## src/rtl/bit_ser_feed.sv

```systemverilog
// bit_ser_feed: operand serializer feeding the bit-serial adder stage.
//
// Accepts a parallel operand pair (op_a/op_b) on in_valid & in_ready, then
// drives the adder control sequence:
//   CLEAR: add_clr_n low for 1 cycle
//   SHIFT: WIDTH cycles of serial bits on ser_a/ser_b
//   RUN  : add_set_n low for RUN_CYCLES cycles
//   DONE : done high for 1 cycle (adder result valid to sample)
// All outputs are registered from the next-state logic, so no input reaches
// an output combinationally.
//
// Ports:
//   clk, clr_n      clock, asynchronous active-low reset
//   in_valid/ready  operand pair handshake (ready only while idle)
//   op_a, op_b      parallel operands, latched on accept
//   ser_a, ser_b    serial operand bits to the adder
//   add_clr_n       active-low adder clear
//   add_set_n       active-low adder run
//   busy            high outside IDLE
//   done            one-cycle end-of-run pulse
//
// Build option: define BIT_SER_FEED_MSB_FIRST_EN to shift MSB-first
// (default is LSB-first, which is what the adder expects).
module bit_ser_feed #(
    parameter int WIDTH      = 8,
    parameter int RUN_CYCLES = 9
) (
    input  logic             clk,
    input  logic             clr_n,
    input  logic             in_valid,
    output logic             in_ready,
    input  logic [WIDTH-1:0] op_a,
    input  logic [WIDTH-1:0] op_b,
    output logic             ser_a,
    output logic             ser_b,
    output logic             add_clr_n,
    output logic             add_set_n,
    output logic             busy,
    output logic             done
);

    localparam int MAXC = (WIDTH > RUN_CYCLES) ? WIDTH : RUN_CYCLES;
    localparam int CW   = (MAXC > 1) ? $clog2(MAXC) : 1;
    localparam logic [CW-1:0] SHIFT_LOAD = CW'(WIDTH - 1);
    localparam logic [CW-1:0] RUN_LOAD   = CW'(RUN_CYCLES - 1);

    typedef enum logic [2:0] {IDLE, CLEAR, SHIFT, RUN, DONE} state_t;

    state_t           state, state_nxt;
    logic [CW-1:0]    cnt, cnt_nxt;
    logic [WIDTH-1:0] sh_a, sh_b, sh_a_nxt, sh_b_nxt;
    logic [WIDTH-1:0] sh_a_adv, sh_b_adv;
    logic             bit_a, bit_b;
    logic             ser_a_nxt, ser_b_nxt, clr_n_nxt, set_n_nxt;
    logic             ready_nxt, done_nxt, busy_nxt;

    // Bit presented this cycle and the shift register after consuming it.
`ifdef BIT_SER_FEED_MSB_FIRST_EN
    assign bit_a    = sh_a[WIDTH-1];
    assign bit_b    = sh_b[WIDTH-1];
    assign sh_a_adv = sh_a << 1;
    assign sh_b_adv = sh_b << 1;
`else
    assign bit_a    = sh_a[0];
    assign bit_b    = sh_b[0];
    assign sh_a_adv = sh_a >> 1;
    assign sh_b_adv = sh_b >> 1;
`endif

    always_comb begin
        state_nxt = state;
        cnt_nxt   = cnt;
        sh_a_nxt  = sh_a;
        sh_b_nxt  = sh_b;
        ser_a_nxt = 1'b0;
        ser_b_nxt = 1'b0;
        clr_n_nxt = 1'b1;
        set_n_nxt = 1'b1;
        ready_nxt = 1'b0;
        done_nxt  = 1'b0;
        case (state)
            IDLE: begin
                // in_ready is the registered flag, so the first cycle after
                // reset release cannot accept even though state is IDLE.
                if (in_valid && in_ready) begin
                    state_nxt = CLEAR;
                    sh_a_nxt  = op_a;
                    sh_b_nxt  = op_b;
                    clr_n_nxt = 1'b0;
                end else begin
                    ready_nxt = 1'b1;
                end
            end
            CLEAR: begin
                // Leaving CLEAR already presents serial bit 0.
                state_nxt = SHIFT;
                cnt_nxt   = SHIFT_LOAD;
                ser_a_nxt = bit_a;
                ser_b_nxt = bit_b;
                sh_a_nxt  = sh_a_adv;
                sh_b_nxt  = sh_b_adv;
            end
            SHIFT: begin
                if (cnt == '0) begin
                    state_nxt = RUN;
                    cnt_nxt   = RUN_LOAD;
                    set_n_nxt = 1'b0;
                end else begin
                    cnt_nxt   = cnt - 1'b1;
                    ser_a_nxt = bit_a;
                    ser_b_nxt = bit_b;
                    sh_a_nxt  = sh_a_adv;
                    sh_b_nxt  = sh_b_adv;
                end
            end
            RUN: begin
                if (cnt == '0) begin
                    state_nxt = DONE;
                    done_nxt  = 1'b1;
                end else begin
                    cnt_nxt   = cnt - 1'b1;
                    set_n_nxt = 1'b0;
                end
            end
            DONE: begin
                state_nxt = IDLE;
                ready_nxt = 1'b1;
            end
            default: state_nxt = IDLE;
        endcase
        busy_nxt = (state_nxt != IDLE);
    end

    always_ff @(posedge clk or negedge clr_n) begin
        if (!clr_n) begin
            state     <= IDLE;
            cnt       <= '0;
            sh_a      <= '0;
            sh_b      <= '0;
            ser_a     <= 1'b0;
            ser_b     <= 1'b0;
            add_clr_n <= 1'b0;
            add_set_n <= 1'b1;
            busy      <= 1'b0;
            done      <= 1'b0;
            in_ready  <= 1'b0;
        end else begin
            state     <= state_nxt;
            cnt       <= cnt_nxt;
            sh_a      <= sh_a_nxt;
            sh_b      <= sh_b_nxt;
            ser_a     <= ser_a_nxt;
            ser_b     <= ser_b_nxt;
            add_clr_n <= clr_n_nxt;
            add_set_n <= set_n_nxt;
            busy      <= busy_nxt;
            done      <= done_nxt;
            in_ready  <= ready_nxt;
        end
    end

endmodule

```

## config.mk

```make
export PLATFORM = asap7
export DESIGN_NAME = bit_ser_feed
export DESIGN_NICKNAME = d
export VERILOG_FILES = /design/src/rtl/bit_ser_feed.sv
export SDC_FILE = /design/constraint.sdc
export NUM_CORES = 1
export LEC_CHECK = 0
export ABC_AREA = 1
export BUFFER_PORTS_ARGS = -buffer_cell BUFx2_ASAP7_75t_R
export CORE_MARGIN = 1
export CORE_UTILIZATION = 32
export CORNER = BC
export CTS_BUF_LIST = BUFx16f_ASAP7_75t_R
export DETAILED_ROUTE_END_ITERATION = 16
export GPL_ROUTABILITY_DRIVEN = 0
export MAX_ROUTING_LAYER = M5
export PLACE_DENSITY = 0.57
export RECOVER_POWER = 25
export SLEW_MARGIN = 20
export SYNTH_ARGS = -nofsm -noshare
export SYNTH_HDL_FRONTEND = slang
export SYNTH_SLANG_ARGS = --single-unit
```

## constraint.sdc

```tcl
# times in ps, capacitances in fF
create_clock -name clk -period 630 [get_ports clk]
set_clock_uncertainty 20 [all_clocks]
set_input_delay 63 -clock clk [delete_from_list [all_inputs] [get_ports clk]]
set_output_delay 63 -clock clk [all_outputs]
set_load 2 [all_outputs]
```

# Yosys cells after proc, flatten, opt, wreduce, memory -nomap -nowiden
# Index checks and enable logic that the tools add are counted.
# totals
output_inout_bits	7
elab_cells	51
reg_bits	30
inputBits	19
# classes
n_mux	24
addsub	1
n_reduce_logical	8
eq_ne	7
# ops
operator	count
8-bit case mux with 3 select lines	2
8-bit 2-to-1 mux	4
3-bit case mux with 4 select lines	1
4-bit case mux with 3 select lines	1
3-bit 2-to-1 mux	3
3-bit nonzero test	3
4-bit 2-to-1 mux	2
1-bit case mux with 2 select lines	4
1-bit 2-to-1 mux	7
3-bit by 2-bit == test with 1-bit output, second input constant	2
2-bit != test, second input constant	3
4-bit logical NOT	1
4-bit by 1-bit subtractor with 4-bit output, second input constant	1
3-bit by 1-bit == test with 1-bit output, second input constant	1
3-bit == test, second input constant	1
3-bit logical NOT	1
3-bit AND reduction	1
2-bit AND reduction	1
1-bit logical AND	1

# Depth between registers and ports, before layout
# Gate-level depths: netlist of run 1.
# depth
depth_word	4
depth_mapped	8
ltp_nobuf	7

# Worst setup path after synthesis of run 1
# Ideal clock, no wire load.
# synth_timing
path_type	register -> register
startpoint	reg state[1]
endpoint	reg sh_a[7]
path_stages_with_launch	9
period_less_slack_ps	235.4
n_path_buf	1
setup_time_ps	5.9
t_arrival_ps	209.5
path_slack_ps	394.6
required_time_ps	604.1
path_cell_list	DFFASRHQNx1 -> INVx2 -> NAND2x2 -> NOR2x2 -> NAND2x2 -> OAI21x1 -> BUFx4f -> NOR2x1 -> NOR2x1
# synth_via
elab_chain_cells	3
elab_cells_between_ends	8
classes_between	eq/ne (4); mux (1); reduce/logical (3)
# synth_rtl
element	line_no	rtl
from (decl)	49	state_t state, state_nxt;
from (signal assigned)	148	state <= state_nxt;
3-bit by 2-bit == test with 1-bit output, or another cell as far along	81	case (state)
2-bit != test (no line) / 3-bit nonzero test (equally long branches)	-	
3-bit AND reduction (no line)	-	
to (signal assigned)	150	sh_a <= sh_a_nxt;
to (decl)	51	logic [WIDTH-1:0] sh_a, sh_b, sh_a_nxt, sh_b_nxt;
# Parallel ways exist; a longest one is shown, timed or not.
# A chain may end at the register's enable or synchronous reset.

# Worst setup path after layout of run 1
# layout_timing
startpoint	reg state[2]
endpoint	reg sh_b[7]
# layout_via
elab_chain_cells	3
elab_cells_between_ends	8
classes_between	eq/ne (4); mux (1); reduce/logical (3)
# layout_rtl
element	line_no	rtl
3-bit by 2-bit == test with 1-bit output, or another cell as far along	81	
2-bit != test (no line) / 3-bit nonzero test (equally long branches)	-	
3-bit AND reduction (no line)	-	
to (signal assigned)	151	sh_b <= sh_b_nxt;
to (decl)	51	
# Parallel ways exist; a longest one is shown, timed or not.

==> results of run 1 <==
-- area by class of cell --
class,instances,area (µm²)
fillers,461,51.37
repair buffers,25,1.823
clock buffers,5,1.604
multi-input cells,135,14.74
flip-flops and latches,29,10.99
well taps,68,1.983
tie cells,29,1.268
inverters,29,1.312
clock inverters,3,0.1750
-- critical path: stages, from the launching register on --
cell and delay, ps:
DFFASRHQNx1 64, NAND2x2 31, NOR2x2 39, NAND2x2 59, OAI21x1 68, NOR2x1 19
NOR2x1 12
-- Yosys cell counts --
library cell  count  area [µm²]
XOR2x2            1      0.1604
INVx1            26       1.137
BUFx4f            2      0.2333
OAI21x1          18       2.100
TIEHIx1           1     0.04374
NOR3x1            2      0.3208
NOR2x1           41       3.587
AND2x2            3      0.2624
INVx2             3      0.1750
AND3x1            2      0.1750
DFFASRHQNx1      29       10.99
AOI21x1          17       1.983
NAND2x1          23       2.012
OA21x2            3      0.3062
NAND2x2           3      0.4374
OAI22x1           3      0.4374
NOR2x2            1      0.1458
BUFx2             8      0.5832
NAND3x1          17       2.726
AO21x1            1     0.08748
-- per-layer routing --
| layer | vias to the layer above | track usage [%] | share of wire [%] |
|---|---|---|---|
| M4 | 20 | 1.221 | 5.3 |
| M1 | 708 | - | - |
| M6 | 0 | - | 0 |
| M5 | 0 | 2.099 | 4.2 |
| M3 | 60 | 9.695 | 49 |
| M2 | 944 | 10.89 | 41 |
| M7 | - | - | 0 |
-- registers in the layout, summed over array words and instances (netlist names) --
| name | cells |
|---|---|
| add_clr_n | 1 |
| in_ready | 1 |
| ser_a | 1 |
| sh_a | 8 |
| add_set_n | 1 |
| ser_b | 1 |
| cnt | 4 |
| sh_b | 8 |
| state | 3 |
| busy | 1 |
-- final timing paths --
kind	startpoint	end
worst max-delay path	state[2]$_DFF_PN0_	sh_b[7]$_DFFE_PN0P_
worst min-delay path	cnt[1]$_DFFE_PN0P_	cnt[1]$_DFFE_PN0P_
worst max register to register	state[2]$_DFF_PN0_	sh_b[7]$_DFFE_PN0P_
worst min register to register	cnt[1]$_DFFE_PN0P_	cnt[1]$_DFFE_PN0P_
max in group asynchronous	clr_n	add_set_n$_DFF_PN1_
min in group asynchronous	clr_n	ser_a$_DFF_PN0_
-- power groups by stage --
stage	Combinational, W	Clock, W	Sequential (W)
floorplan	0.000306	0	0.000138
global route	0.000351	0.000110	0.000143
finish	0.000331	0.000106	0.000141
global placement	0.000331	0	0.000142
CTS	0.000334	0.000107	0.000141
detailed placement	0.000333	0	0.000142
-- kinds of logic after synthesis --
kind of cell | Yosys count | synth area share (%)
AND/OR/NAND/NOR | 92 | 34.64
AO/OA/AOI/OAI | 42 | 17.61
buffers and inverters | 39 | 7.628
flip-flops | 29 | 39.39
XOR/XNOR | 1 | 0.5747
other | 1 | 0.1567
-- through the flow --
stage                     hold WS [ps]  instance area [µm²]
after floorplan                  17.21                29.13
after global placement           22.58                32.12
after detailed placement         22.98                32.12
after CTS                        23.40                33.90
after global routing             24.94                33.90
final                            23.32                33.90
==> results.toml, run 1 <==
[clock_tree]
cts.htree.levels = 2
root_buffer = "BUFx16f"
postCtsHoldBufs = 0
clk_latency_ps = 31
cts_resized = 0
cts-buffers-inserted = 5
cts_buffer_depth = 2
cts_tree = "done"
cts_sinks = 29
postCtsSetupRepairBufs = 0
cts.clk_slew.worst_paths_ps = 8

[synth]
yosysSeqAreaShare_pct = 39.39
syn_inst = 204
syn_area_per_cell_um2 = 0.1368
ys_seq_elements = 29
yosysUniqueCellTypes = 20
syn_area_um2 = 27.91
ys_warn_count = 1

[routing]
vias = 1732
drt_iter0_drc = 10
drc = 0
final_antenna_net_count = 0
routedWlPerCell_um = 1.415
dr.pass1.iters = 3
wl_m4_um = 24
viasPerCell = 5.362
m2_length_um = 187
drt-total-wl_um = 457
dr_wl_m3_um = 226

[power_and_ir_drop]
finalPower_w = 0.0005773
p_switching_w = 0.0002640
pwr-share-comb_pct = 57.3
seqPwrFrac_pct = 24.4
p_leak_nw = 16.24
ir_drop_mv = 3.867
p_clk_share_pct = 18.3
intPower_w = 0.0003133
powerDensity_nw_per_um2 = 17030
p_sw_share_pct = 45.73

[sta]
worst_pin_slew_ps = 183.6
setup_violations = 0
rsz0062_at_grt = "false"
period_minus_slack_ps = 330.0
max_freq_mhz = 3031
hold_violations = 0
relSlewSlack_pct = 42.62
finalWorstSetupSlack_ps = 300.0
min_period_over_period_pct = 52.37
setup_tns_ps = 0
drv_slew = 0

[setup_path]
startpoint_type = "register"
path_max_fanout = 19
reg2reg_depth = 6
crit_required_ps = 635
critical_path_class = "reg2reg"
cp-end-kind = "register"
worstPathArrival_ps = 335
r2r_slack_ps = 300

[placed_design]
numPortBuffers = 25
hpwlAfterDp_um = 340.5
dpl_worst_slack_ps = 301.8
dp_cells = 315

[global_route]
track_usage_pct = 6.368
grt_pass1_wl_um = 784
grt_pass1_vias = 1675
gr-total-overflow = 0
grt_max_degree = 30

[cells_and_area]
final_common_cell = "NOR2x1"
nets = 273
drive_gt1_share_pct = 18.43
diodes = 0
fin_cells = 323
area_delta_synth_final_pct = 21.47
fin_util_pct = 39.76
final_cell_mix = "NOR2x1, DFFASRHQNx1, TIEHIx1"

[floorplanning]
rows = 34
die_w_um = 11.34
die_area_um2 = 128.6
initial_core_util_pct = 32.73
boundaryPins = 26
core_region_area_um2 = 85.26
die_h_um = 11.34

[min_path]
hold_path_class = "reg2reg"
min_path_cells = 1

[job]
maxCapViolations = 0

[run_status]
status = "complete, no violations"
(Power assumes the default switching activity.)
==> run 2: changes to the inputs <==
--- a/config.mk
+++ b/config.mk
@@ -14,7 +14,7 @@
 export DETAILED_ROUTE_END_ITERATION = 16
 export GPL_ROUTABILITY_DRIVEN = 0
 export MAX_ROUTING_LAYER = M5
-export PLACE_DENSITY = 0.57
+export PLACE_DENSITY = 0.59
 export RECOVER_POWER = 25
 export SLEW_MARGIN = 20
 export SYNTH_ARGS = -nofsm -noshare
==> constraint.sdc (replaced) <==
# times in ps, capacitances in fF
create_clock -name clk -period 302 [get_ports clk]
set_clock_uncertainty 20 [all_clocks]
set_input_delay 30.2 -clock clk [delete_from_list [all_inputs] [get_ports clk]]
set_output_delay 30.2 -clock clk [all_outputs]
set_load 2 [all_outputs]
==> run 2 against run 1 <==
  * Non-clock buffer count increased by 7
  * Clock-buffer cell count did not move
  * Utilization grew 0.68 points
  * Final area increased by 1.7%
  * Cell count rose by 2.2%
  * Clock power up 110%
  * Wire length is 1.5% higher
  * Flip-flop and latch count unchanged
  * Sequential share of layout area fell by 0.55 points
  * Worst setup slack got worse by 240 ps
  * Power increased by 110%
  * Critical endpoint is now cnt[2]$_DFFE_PN0P_
  * Critical path depth stayed put
==> results.toml, run 2 (same netlist as run 1, synthesis figures left out) <==
[clock_tree]
cts_resized = 0
clk_latency_ps = 31
cts_tree = "done"
cts.htree.levels = 2
cts_buffer_depth = 2
cts.clk_slew.worst_paths_ps = 7
root_buffer = "BUFx16f"
cts_sinks = 29
postCtsSetupRepairBufs = 0
cts-buffers-inserted = 5
postCtsHoldBufs = 1

[cells_and_area]
regArea_um2 = 10.99
drive_gt1_share_pct = 20.23
multi_input_area_um2 = 14.74
diodes = 0
area_delta_synth_final_pct = 23.56
nets = 280
final_common_cell = "NOR2x1"
largest_registers = "sh_a (8), sh_b (8), cnt (4)"
fin_util_pct = 40.44
final_cell_mix = "NOR2x1, DFFASRHQNx1, TIEHIx1"
fillerInstances = 445

[setup_path]
slowest_stage = "DFFASRHQNx1"
path_cells = "NAND2x2 > NOR2x2 > NAND2x2 > BUFx3 > NAND2x1 > OAI21x1"
startpoint_type = "register"
critical_path_class = "reg2reg"
cp-end-kind = "register"
cp_common_cell = "NAND2x2"
crit_path_max_incr_delay_ps = 64
crit_required_ps = 299
crit_buf_inv = 1
worstPathArrival_ps = 238
path_max_fanout = 18
cp_top_family = "simple AND/OR/NAND/NOR gates"

[floorplanning]
die_area_um2 = 128.6
die_w_um = 11.34
die_h_um = 11.34
initial_core_util_pct = 32.73
core_region_area_um2 = 85.26
boundaryPins = 26
rows = 34

[sta]
max_freq_mhz = 4154
hold_violations = 0
min_period_over_period_pct = 79.71
setup_tns_ps = 0
rsz0062_at_grt = "false"
setup_violations = 0
drv_slew = 0
worst_pin_slew_ps = 121.9
period_minus_slack_ps = 240.7
relSlewSlack_pct = 61.91

[routing]
drt_iter0_drc = 30
dr.pass1.iters = 4
vias = 1763
drc = 0
final_antenna_net_count = 0
drt-total-wl_um = 464
routedWlPerCell_um = 1.406
viasPerCell = 5.342

[placed_design]
hpwlAfterDp_um = 330.3
numPortBuffers = 25

[power_and_ir_drop]
powerDensity_nw_per_um2 = 35050
p_leak_nw = 16.88
ir_drop_mv = 7.597

[run_status]
status = "complete, no violations"

[global_route]
track_usage_pct = 6.387
grt_max_degree = 30
gr-total-overflow = 0
grt_pass1_vias = 1679
grt_pass1_wl_um = 774

[job]
maxCapViolations = 0

[min_path]
hold_path_class = "in2async"
## run 2: cell types whose count changed in the layout (fill, tap and decap cells not counted)
cell / before / now
BUFx3: 0 / 6
INVx2: 6 / 5
INVx1: 26 / 27
BUFx2: 25 / 26
## run 2: worst reg2reg max path, stage by stage, from the launching register on
cell and delay (ps):
DFFASRHQNx1 64, NAND2x2 32, NOR2x2 23, NAND2x2 14, BUFx3 36, NAND2x1 24
OAI21x1 14
## run 2: metal layers
| metal | up-vias | global-route usage, % | wire [µm] |
|---|---|---|---|
| M7 | - | - | 0 |
| M6 | 0 | - | 0 |
| M5 | 0 | 2.232 | 19 |
| M4 | 20 | 1.767 | 31 |
| M3 | 59 | 8.932 | 224 |
| M2 | 962 | 11.25 | 189 |
| M1 | 722 | - | - |
## run 2: where the power goes
group          internal, W  total (W)  switching, W
Clock             0.000153   0.000220     0.0000675
Combinational     0.000248   0.000694      0.000447
Sequential        0.000256   0.000294     0.0000376
Total             0.000657    0.00121      0.000552
## run 2: worst paths after layout
check	depth (start not counted)	slack [ps]	startpoint	to
worst max-delay path	6	61	state[2]$_DFF_PN0_	cnt[2]$_DFFE_PN0P_
worst min-delay path	2	5	clr_n	ser_a$_DFF_PN0_
worst max register to register	6	61	state[2]$_DFF_PN0_	cnt[2]$_DFFE_PN0P_
worst min register to register	1	23	cnt[1]$_DFFE_PN0P_	cnt[1]$_DFFE_PN0P_
max in group asynchronous	2	212	clr_n	add_set_n$_DFF_PN1_
min in group clk	4	6	op_a[7]	sh_a[7]$_DFFE_PN0P_
## run 2: metrics by stage
stage                     cells  instance area, µm²  total power, W  hold slack (ps)  worst slack (ps)
after global placement      321               32.64       0.0009938            22.52             64.63
final                       330               34.48        0.001209            5.160             61.28
after CTS                   330               34.48        0.001220            4.925             60.48
after detailed placement    321               32.64       0.0009959            22.86             62.47
after floorplan             232               29.13       0.0009262           -15.59             66.57
after global routing        330               34.48        0.001262            5.873             52.24
## run 2: cell type report
| cell class | instances | area share, % |
|---|---|---|
| multi-input combinational | 135 | 42.75 |
| sequential | 29 | 31.88 |
| timing repair buffer | 32 | 7.019 |
| tap | 68 | 5.751 |
| clock buffer | 5 | 4.651 |
| inverter | 29 | 3.805 |
| tie | 29 | 3.679 |
| clock inverter | 3 | 0.4651 |
